$ cat config.mk
export PLATFORM = ihp-sg13g2
export DESIGN_NAME = mm2s_read_scheduler
export DESIGN_NICKNAME = d
export VERILOG_FILES = /design/src/rtl/mm2s_pkg.sv /design/src/rtl/credit_counter.sv /design/src/rtl/mm2s_read_scheduler.sv
export SDC_FILE = /design/constraint.sdc
export NUM_CORES = 1
export LEC_CHECK = 0
export BUFFER_PORTS_ARGS = -buffer_cell sg13g2_buf_2
export CORE_MARGIN = 18
export CORE_UTILIZATION = 27
export DETAILED_ROUTE_END_ITERATION = 8
export SLEW_MARGIN = 30
export SYNTH_ARGS = -nofsm -noshare
export SYNTH_HDL_FRONTEND = slang
export SYNTH_SLANG_ARGS = --single-unit
$ cat constraint.sdc
create_clock -name clk -period 2.5 [get_ports clk]
set_input_delay 0.5 -clock clk [delete_from_list [all_inputs] [get_ports clk]]
set_output_delay 0.5 -clock clk [all_outputs]
set_load 0.05 [all_outputs]
$ cat src/rtl/mm2s_pkg.sv
// mm2s_pkg: scheduler states, AXI 4 KB constant and burst sizing shared by the MM2S read path.
package mm2s_pkg;
  typedef enum logic [2:0] {IDLE, CALC, WAIT, ISSUE, DRAIN, DONE} sched_state_t;
  localparam int AXI_4K = 4096;
  function automatic logic [31:0] calc_blen(input logic [31:0] remaining, input logic [11:0] addr_lo,
                                            input int burst_max, input int beat_bytes);
    logic [31:0] to_4k, lim;
    to_4k = (32'(AXI_4K) - 32'(addr_lo)) / 32'(beat_bytes);
    lim = (remaining < 32'(burst_max)) ? remaining : 32'(burst_max);
    return (lim < to_4k) ? lim : to_4k;
  endfunction
endpackage

$ cat src/rtl/credit_counter.sv
// credit_counter: outstanding-beat credit count with a sticky underflow/overflow error flag.
module credit_counter #(
  parameter int W     = 5,
  parameter int LIMIT = 16,
  parameter int AW    = 9
) (
  input  logic          clk,
  input  logic          reset_n,
  input  logic          add_en,
  input  logic [AW-1:0] add,
  input  logic          dec,
  output logic [W-1:0]  count,
  output logic          err
);
  logic [31:0] sum;
  logic under, over;
  always_comb begin
    under = dec && count == '0;
    sum = 32'(count) + (add_en ? 32'(add) : 32'd0) - ((dec && !under) ? 32'd1 : 32'd0);
    over = sum > 32'(LIMIT);
  end
  // an underflowing decrement is dropped so the count holds at zero
  always_ff @(posedge clk or negedge reset_n)
    if (!reset_n) begin
      count <= '0;
      err <= 1'b0;
    end else begin
      count <= over ? W'(LIMIT) : W'(sum);
      err <= err | under | over;
    end
endmodule

$ cat src/rtl/mm2s_read_scheduler.sv
// mm2s_read_scheduler: splits a read command into AXI AR bursts bounded by BURST_MAX, 4 KB
// and unclaimed FIFO space, so returned beats always fit in the downstream beat FIFO.
module mm2s_read_scheduler
  import mm2s_pkg::*;
#(
  parameter int ADDR_W       = 32,
  parameter int LEN_W        = 16,
  parameter int BEAT_BYTES   = 4,
  parameter int BURST_MAX    = 16,
  parameter int FIFO_ADDR_SZ = 6
) (
  input  logic                  clk,
  input  logic                  reset_n,
  input  logic                  cmd_valid,
  output logic                  cmd_ready,
  input  logic [ADDR_W-1:0]     cmd_addr,
  input  logic [LEN_W-1:0]      cmd_beats,
  output logic                  ar_valid,
  input  logic                  ar_ready,
  output logic [ADDR_W-1:0]     ar_addr,
  output logic [7:0]            ar_len,
  input  logic                  beat_wr,
  input  logic [FIFO_ADDR_SZ:0] fifo_count,
  output logic                  busy,
  output logic                  done,
  output logic                  err
);
  localparam int FIFO_DEPTH = 1 << FIFO_ADDR_SZ;
  localparam int CW = FIFO_ADDR_SZ + 1;
  sched_state_t state, nxt;
  logic [ADDR_W-1:0] cur_addr;
  logic [LEN_W-1:0] remaining;
  logic [8:0] blen;
  logic [CW-1:0] inflight, free;
  logic hs;
  assign hs = ar_valid && ar_ready;
  assign free = CW'(FIFO_DEPTH) - fifo_count - inflight;
  assign cmd_ready = state == IDLE;
  assign busy = state != IDLE;
  assign done = state == DONE;
  assign ar_valid = state == ISSUE;
  credit_counter #(.W(CW), .LIMIT(FIFO_DEPTH), .AW(9)) u_credit (
    .clk    (clk),
    .reset_n(reset_n),
    .add_en (hs),
    .add    ({1'b0, ar_len} + 9'd1),
    .dec    (beat_wr),
    .count  (inflight),
    .err    (err)
  );
  always_comb begin
    nxt = state;
    unique case (state)
      IDLE:    if (cmd_valid) nxt = (cmd_beats == '0) ? DONE : CALC;
      CALC:    nxt = WAIT;
      WAIT:    if (32'(free) >= 32'(blen)) nxt = ISSUE;
      ISSUE:   if (ar_ready) nxt = (remaining != LEN_W'(blen)) ? CALC : DRAIN;
      DRAIN:   if (inflight == '0 || (inflight == CW'(1) && beat_wr)) nxt = DONE;
      DONE:    nxt = IDLE;
      default: nxt = IDLE;
    endcase
  end
  always_ff @(posedge clk or negedge reset_n)
    if (!reset_n) begin
      state <= IDLE;
      cur_addr <= '0;
      remaining <= '0;
      blen <= '0;
      ar_addr <= '0;
      ar_len <= '0;
    end else begin
      state <= nxt;
      if (state == IDLE && cmd_valid) begin
        cur_addr <= cmd_addr & ~ADDR_W'(BEAT_BYTES - 1);
        remaining <= cmd_beats;
      end
      if (state == CALC) blen <= 9'(calc_blen(32'(remaining), cur_addr[11:0], BURST_MAX, BEAT_BYTES));
      if (state == WAIT && nxt == ISSUE) begin
        ar_addr <= cur_addr;
        ar_len <= 8'(blen - 9'd1);
      end
      if (hs) begin
        cur_addr <= cur_addr + ADDR_W'(32'(blen) * BEAT_BYTES);
        remaining <= remaining - LEN_W'(blen);
      end
    end
  // claimed space plus stored beats must never exceed the FIFO
  assert property (@(posedge clk) disable iff (!reset_n)
    32'(inflight) + 32'(fifo_count) <= 32'(FIFO_DEPTH));
endmodule

==> out/qor.csv, run 1 <==
stage,metric,value,unit
drt,wl_metal4,629,um
drt,top_layer,Metal4,
yosys,syn-instance-count,817,
final_layout,num_antenna_cells,0,
drt,drc,0,
worst_setup_path,slowest_stage,a221oi_1,
sta,hold_viol,0,
power_and_ir_drop,switching_share,0.352,
clock_tree,postCtsHoldBufs,0,
power_and_ir_drop,leakage,1930,nW
yosys,synth_top_area_cell,dfrbpq_1,
drt,wl_per_cell,29.3,um
final_layout,final_core_util,0.312,
yosys,synth_seq_area_share,0.403,
drt,wl_metal3,12700,um
worst_setup_path,worstPathRequired,2.67,ns
sta,tightest_slew,0.452,ns
yosys,yosys_register_bits,98,
min_path,min_from,remaining[6]$_DFFE_PN0P_,
sta,finalClockSkew,0.0187,ns
floorplan,rows,55,
grt,grt_first_pass_wirelength,42200,um
power_and_ir_drop,seqPwrFrac,0.413,
sta,min_period,2.28,ns
clock_tree,numCtsBuffers,17,
worst_setup_path,cp_max_fo,7,
place,placedInstanceArea,12800,sq um
grt,grt_pass1_vias,6182,
place,port_buffers,100,
final_layout,drive_above_1_share,0.137,
worst_setup_path,rr_worst_depth,10,
floorplan,start_util,0.274,
drt,vias,6147,
clock_tree,htreeDepth,4,
clock_tree,clkSlewWorstSetupHoldPaths,0.03,ns
final_layout,nNetsFinal,997,
floorplan,die_x,246,um
outcome,violations,fanout limit,
worst_setup_path,timing.rr.end,u_credit.err$_DFF_PN0_,
sta,slew_headroom,0.820,
yosys,ys.flop_type,dfrbpq_1,
power_and_ir_drop,pwr_density_cell,610,nW/um^2
yosys,yosys_warnings,1,
drt,drt-metal2-wl,14500,um
sta,hold_ws,0.288,ns
yosys,syn_area,11900,sq um
floorplan,core,43500,sq um
worst_setup_path,timing.rr.start,u_credit.count[6]$_DFF_PN0_,
yosys,yosysTopAreaCellShare,0.403,
sta,finalSetupViolCount,0,
clock_tree,root_buffer,buf_8,
worst_setup_path,cp.arrival,2.45,ns
clock_tree,cts_resized,0,
power_and_ir_drop,pwr-share-comb,0.409,
min_path,hold_class,reg2reg,
power_and_ir_drop,ir_drop,13.8,mV
worst_setup_path,cp_top_family,simple AND/OR/NAND/NOR gates,
grt,antenna_found_initial,0,
drt,routed_via_density,6.48,
clock_tree,cts_setup_buffers,0,
place,gp_congestion,0.530,
sta,maxSlewViolCount,0,
clock_tree,clock_latency,0.31,ns
floorplan,io_pins,105,
clock_tree,cts_sinks,98,
worst_setup_path,rrSetupSlack,0.22,ns
grt,grt_overflow_total,0,
yosys,synth_area_leaders,"dfrbpq_1 (40%), mux2_1 (6.6%), o21ai_1 (5.7%), a21oi_1 (4.3%), buf_1 (4.0%)",
drt,ant_nets,0,
floorplan,tap_cells,0,
worst_setup_path,path_buf_inv,0,
final_layout,design_area,13600,sq um
drt,wl,27800,um
power_and_ir_drop,internal-power,5.37,mW
sta,fanout_violations,1,
worst_setup_path,cp_cell_sequence,"or4_1, nor3_1, nor2_1, a221oi_1, and4_1, o21ai_1, a221oi_1, nand3_1, a22oi_1, nand2b_1",
worst_setup_path,slowest_delay,0.29,ns
floorplan,die_area,60500,sq um
power_and_ir_drop,power_frac_clock,0.178,
worst_setup_path,worst_path_most_repeated_cell,a221oi_1,
yosys,yosysMostFrequentCell,dfrbpq_1,
job,maxCapViolCount,0,
clock_tree,cts.path.max_buffers,2,
final_layout,fillers,2902,
sta,rsz0062_at_grt,false,
min_path,min_to,remaining[6]$_DFFE_PN0P_,
floorplan,die_y,246,um
worst_setup_path,worstSetupEndpointType,register,
grt,grt_max_degree,17,
final_layout,area_growth,14.2,%
sta,period_share,0.913,
sta,tns,0,ns
drt,drt-pass1-iter-count,4,
clock_tree,cts_tree,done,
worst_setup_path,worstSetupStartpointType,register,
power_and_ir_drop,p_sw,2.92,mW
worst_setup_path,crit_type,reg2reg,
yosys,synthTopCellsByCount,"dfrbpq_1 (98), o21ai_1 (75), buf_1 (66), nand2_1 (60), nor2_1 (57)",
sta,timing.fmax,438,MHz
yosys,syn_avg_cell_area,14.6,sq um
grt,grt_util_all_layers,0.0597,
drt,dr.first_iter.drc_count,380,
place,place_hpwl,22300,um
yosys,post_synth_num_cell_types,34,
outcome,status,finished with violations,
min_path,min_delay_path_depth,2,
[state kept, by name (all words and copies together) (netlist names)]
signal / cells
state: 3
remaining: 16
u_credit.err: 1
ar_addr: 30
ar_len: 6
cur_addr: 30
blen: 5
u_credit.count: 7
[cell families (layout without fill, tap and decap cells)]
| family | after synthesis | after routing | synth area share |
|---|---|---|---|
| simple gates | 315 | 315 | 0.240 |
| compound gates | 181 | 181 | 0.152 |
| buf+inv | 132 | 263 | 0.0806 |
| flops | 98 | 98 | 0.403 |
| xor+xnor | 47 | 47 | 0.0573 |
| mux | 43 | 43 | 0.0656 |
| other cells | 1 | 2 | 0.000610 |
[layout make-up]
class                   instances  area, sq um  area share
flip-flops and latches         98         4800       0.353
clock inverters                14         76.2     0.00561
repair buffers                181         1540       0.113
multi-input cells             586         6130       0.451
clock buffers                  17          749      0.0551
inverters                      51          278      0.0204
tie cells                       2         14.5     0.00107
[worst reg2reg max path: stages, from the launching register on]
cell	delay (ns)
dfrbpq_1	0.25
or4_1	0.21
nor3_1	0.26
nor2_1	0.14
a221oi_1	0.20
and4_1	0.21
o21ai_1	0.10
a221oi_1	0.29
nand3_1	0.14
a22oi_1	0.22
nand2b_1	0.13
[worst max-delay path by stage]
| stage | from | endpoint | cells past startpoint |
|---|---|---|---|
| floorplan | fifo_count[0] | ar_addr[10]$_DFFE_PN0P_ | 15 |
| global placement | ar_ready | u_credit.count[2]$_DFF_PN0_ | 11 |
| detailed placement | fifo_count[1] | ar_addr[23]$_DFFE_PN0P_ | 13 |
| CTS | u_credit.count[6]$_DFF_PN0_ | u_credit.err$_DFF_PN0_ | 10 |
| global route | u_credit.count[6]$_DFF_PN0_ | u_credit.err$_DFF_PN0_ | 10 |
| finish | u_credit.count[6]$_DFF_PN0_ | u_credit.err$_DFF_PN0_ | 10 |
[per-layer routing]
metal | up-vias | GRT usage
Metal2 | 2859 | 0.148
Metal1 | 3164 | -
Metal3 | 124 | 0.0962
Metal5 | - | 0
Metal4 | 0 | 0.000358
[through the flow]
stage,setup WS (ns),instances,power (mW)
6_report,0.219,949,8.29
5_1_grt,0.0392,949,8.76
4_1_cts,0.252,949,8.31
3_5_place_dp,0.0882,918,6.81
3_3_place_gp,0.124,918,6.75
2_1_floorplan,0.195,818,5.92
[placed cells by master (no fill, tap or decap)]
master      n
dfrbpq_1   98
nor4_1     18
buf_2     105
nand3_1    33
and2_1     25
a21oi_1    56
nand2_1    60
nand2_2     1
nand2b_2    1
nor2b_1    10
or3_1       4
nand2b_1   12
and3_1     11
mux2_1     43
xnor2_1    33
nand4_1    15
xor2_1     14
tielo       2
buf_8       2
buf_4       3
nor3_1     42
inv_1      65
a22oi_1    26
nor4_2      2
buf_16     16
a21o_1      5
and4_1      5
a221oi_1   19
or2_1       9
buf_1      72
o21ai_1    75
nand3b_1    7
or4_1       3
nor2_1     57
[power by group through the flow]
stage / logic (mW) / registers, mW / clock network [mW]
final: 3.39 / 3.43 / 1.48
after global routing: 3.71 / 3.50 / 1.55
after CTS: 3.39 / 3.43 / 1.49
after detailed placement: 3.37 / 3.44 / 0
after global placement: 3.31 / 3.44 / 0
after floorplan: 2.40 / 3.52 / 0
Note: power is estimated with default switching activity, not from simulation.
==> inputs of run 2 (changes only) <==
--- a/config.mk
+++ b/config.mk
@@ -6,6 +6,7 @@
 export NUM_CORES = 1
 export LEC_CHECK = 0
 export BUFFER_PORTS_ARGS = -buffer_cell sg13g2_buf_2
+export CORE_ASPECT_RATIO = 1.5
 export CORE_MARGIN = 18
 export CORE_UTILIZATION = 27
 export DETAILED_ROUTE_END_ITERATION = 8
==> out/qor.csv, run 2 (synthesized netlist as in run 1, its figures left out) <==
stage,metric,value,unit
drt,wl_metal3,12000,um
drt,wl,28100,um
sta,rsz0062_at_grt,false,
sta,tns,0,ns
floorplan,start_util,0.275,
clock_tree,cts.path.max_buffers,2,
power_and_ir_drop,pwr_density_cell,610,nW/um^2
sta,min_period,2.19,ns
clock_tree,clock_latency,0.30,ns
grt,grt_overflow_total,0,
sta,timing.fmax,458,MHz
floorplan,die_x,207,um
clock_tree,postCtsHoldBufs,0,
floorplan,tap_cells,0,
place,place_hpwl,22900,um
sta,tightest_slew,0.431,ns
floorplan,die_y,293,um
drt,wl_per_cell,29.5,um
sta,finalSetupViolCount,0,
worst_setup_path,worstSetupEndpointType,register,
sta,hold_viol,0,
grt,grt_pass1_vias,6045,
grt,grt_util_all_layers,0.0615,
final_layout,mostFrequentLayoutCells,"buf_2 (101), dfrbpq_1 (98), buf_1 (80), o21ai_1 (75), inv_1 (65)",
final_layout,fillers,2924,
final_layout,nNetsFinal,1001,
clock_tree,cts_sinks,98,
grt,grt_first_pass_wirelength,42200,um
drt,drc,0,
clock_tree,cts_resized,0,
drt,wl_metal4,1030,um
worst_setup_path,cp.arrival,2.36,ns
clock_tree,numCtsBuffers,17,
worst_setup_path,worstSetupStartpointType,register,
worst_setup_path,worstPathRequired,2.67,ns
sta,maxSlewViolCount,0,
sta,fanout_violations,1,
grt,antenna_found_initial,0,
floorplan,io_pins,105,
sta,hold_ws,0.288,ns
power_and_ir_drop,leakage,1910,nW
drt,dr.first_iter.drc_count,456,
sta,finalClockSkew,0.0121,ns
grt,grt_max_degree,17,
final_layout,design_area,13600,sq um
outcome,violations,fanout limit,
clock_tree,cts_tree,done,
worst_setup_path,crit_type,reg2reg,
final_layout,biggestRegsByFlops,"ar_addr: 30 flops, cur_addr: 30 flops, remaining: 16 flops",
drt,vias,6256,
final_layout,drive_above_1_share,0.132,
outcome,status,finished with violations,
min_path,hold_class,reg2reg,
drt,routed_via_density,6.56,
drt,ant_nets,0,
drt,drt-pass1-iter-count,5,
place,port_buffers,100,
clock_tree,cts_setup_buffers,0,
floorplan,rows,67,
final_layout,layout_commonest_cell,buf_2,
worst_setup_path,cp_max_fo,7,
floorplan,core,43300,sq um
clock_tree,htreeDepth,4,
place,placedInstanceArea,12800,sq um
final_layout,num_antenna_cells,0,
final_layout,area_growth,14.4,%
sta,period_share,0.874,
drt,drt-metal2-wl,15000,um
job,maxCapViolCount,0,
clock_tree,clkSlewWorstSetupHoldPaths,0.03,ns
place,gp_congestion,0.530,
sta,slew_headroom,0.828,
clock_tree,root_buffer,buf_8,
floorplan,die_area,60800,sq um
power_and_ir_drop,ir_drop,14.7,mV
[run 2: cell count changes in the layout (fill, tap and decap cells not counted), sizes merged]
| cell | before | now |
|---|---|---|
| buf | 198 | 202 |
[run 2: cell type report]
| class | instances | area, sq um | area share |
|---|---|---|---|
| multi-input combinational | 586 | 6130 | 0.450 |
| clock buffer | 17 | 749 | 0.0550 |
| inverter | 51 | 278 | 0.0204 |
| sequential | 98 | 4800 | 0.353 |
| clock inverter | 14 | 76.2 | 0.00560 |
| tie | 2 | 14.5 | 0.00107 |
| timing repair buffer | 185 | 1560 | 0.115 |
[run 2: stage by stage]
stage / setup WS [ns] / std cells / power, mW / utilization
finish: 0.315 / 953 / 8.31 / 0.315
global route: 0.0445 / 953 / 8.79 / 0.315
CTS: 0.282 / 953 / 8.34 / 0.315
detailed placement: 0.0773 / 922 / 6.85 / 0.296
global placement: 0.123 / 922 / 6.79 / 0.296
floorplan: 0.195 / 818 / 5.92 / -
[run 2: worst paths after layout]
| path | startpoint | end | slack (ns) | cells after the start |
|---|---|---|---|---|
| worst max-delay path | u_credit.count[2]$_DFF_PN0_ | ar_len[6]$_DFFE_PN0P_ | 0.31 | 12 |
| worst min-delay path | remaining[6]$_DFFE_PN0P_ | remaining[6]$_DFFE_PN0P_ | 0.29 | 2 |
| worst max register to register | u_credit.count[2]$_DFF_PN0_ | ar_len[6]$_DFFE_PN0P_ | 0.31 | 12 |
| worst min register to register | remaining[6]$_DFFE_PN0P_ | remaining[6]$_DFFE_PN0P_ | 0.29 | 2 |
| max in group asynchronous | reset_n | remaining[15]$_DFFE_PN0P_ | 1.50 | 3 |
| min in group asynchronous | reset_n | ar_addr[19]$_DFFE_PN0P_ | 0.43 | 1 |
[run 2: critical path, cell delays in order, from the launching register on]
cell,delay [ns]
dfrbpq_1,0.23
inv_1,0.16
nor4_1,0.35
nor3_1,0.11
o21ai_1,0.11
a22oi_1,0.13
nor4_1,0.16
or4_1,0.14
o21ai_1,0.06
o21ai_1,0.14
buf_4,0.16
buf_2,0.15
mux2_1,0.18
[run 2: power breakdown]
group          switching, mW  internal, mW  total [mW]
sequential             0.414          3.01        3.42
clock                  0.483         0.974        1.46
combinational           2.04          1.39        3.43
total                   2.93          5.37        8.31
[run 2: metal layers]
layer,GRT usage,part of all wire,vias to the layer above
Metal1,-,-,3177
Metal2,0.160,0.54,2899
Metal3,0.0915,0.43,180
Metal4,0.000865,0.037,0
Metal5,0,0,-
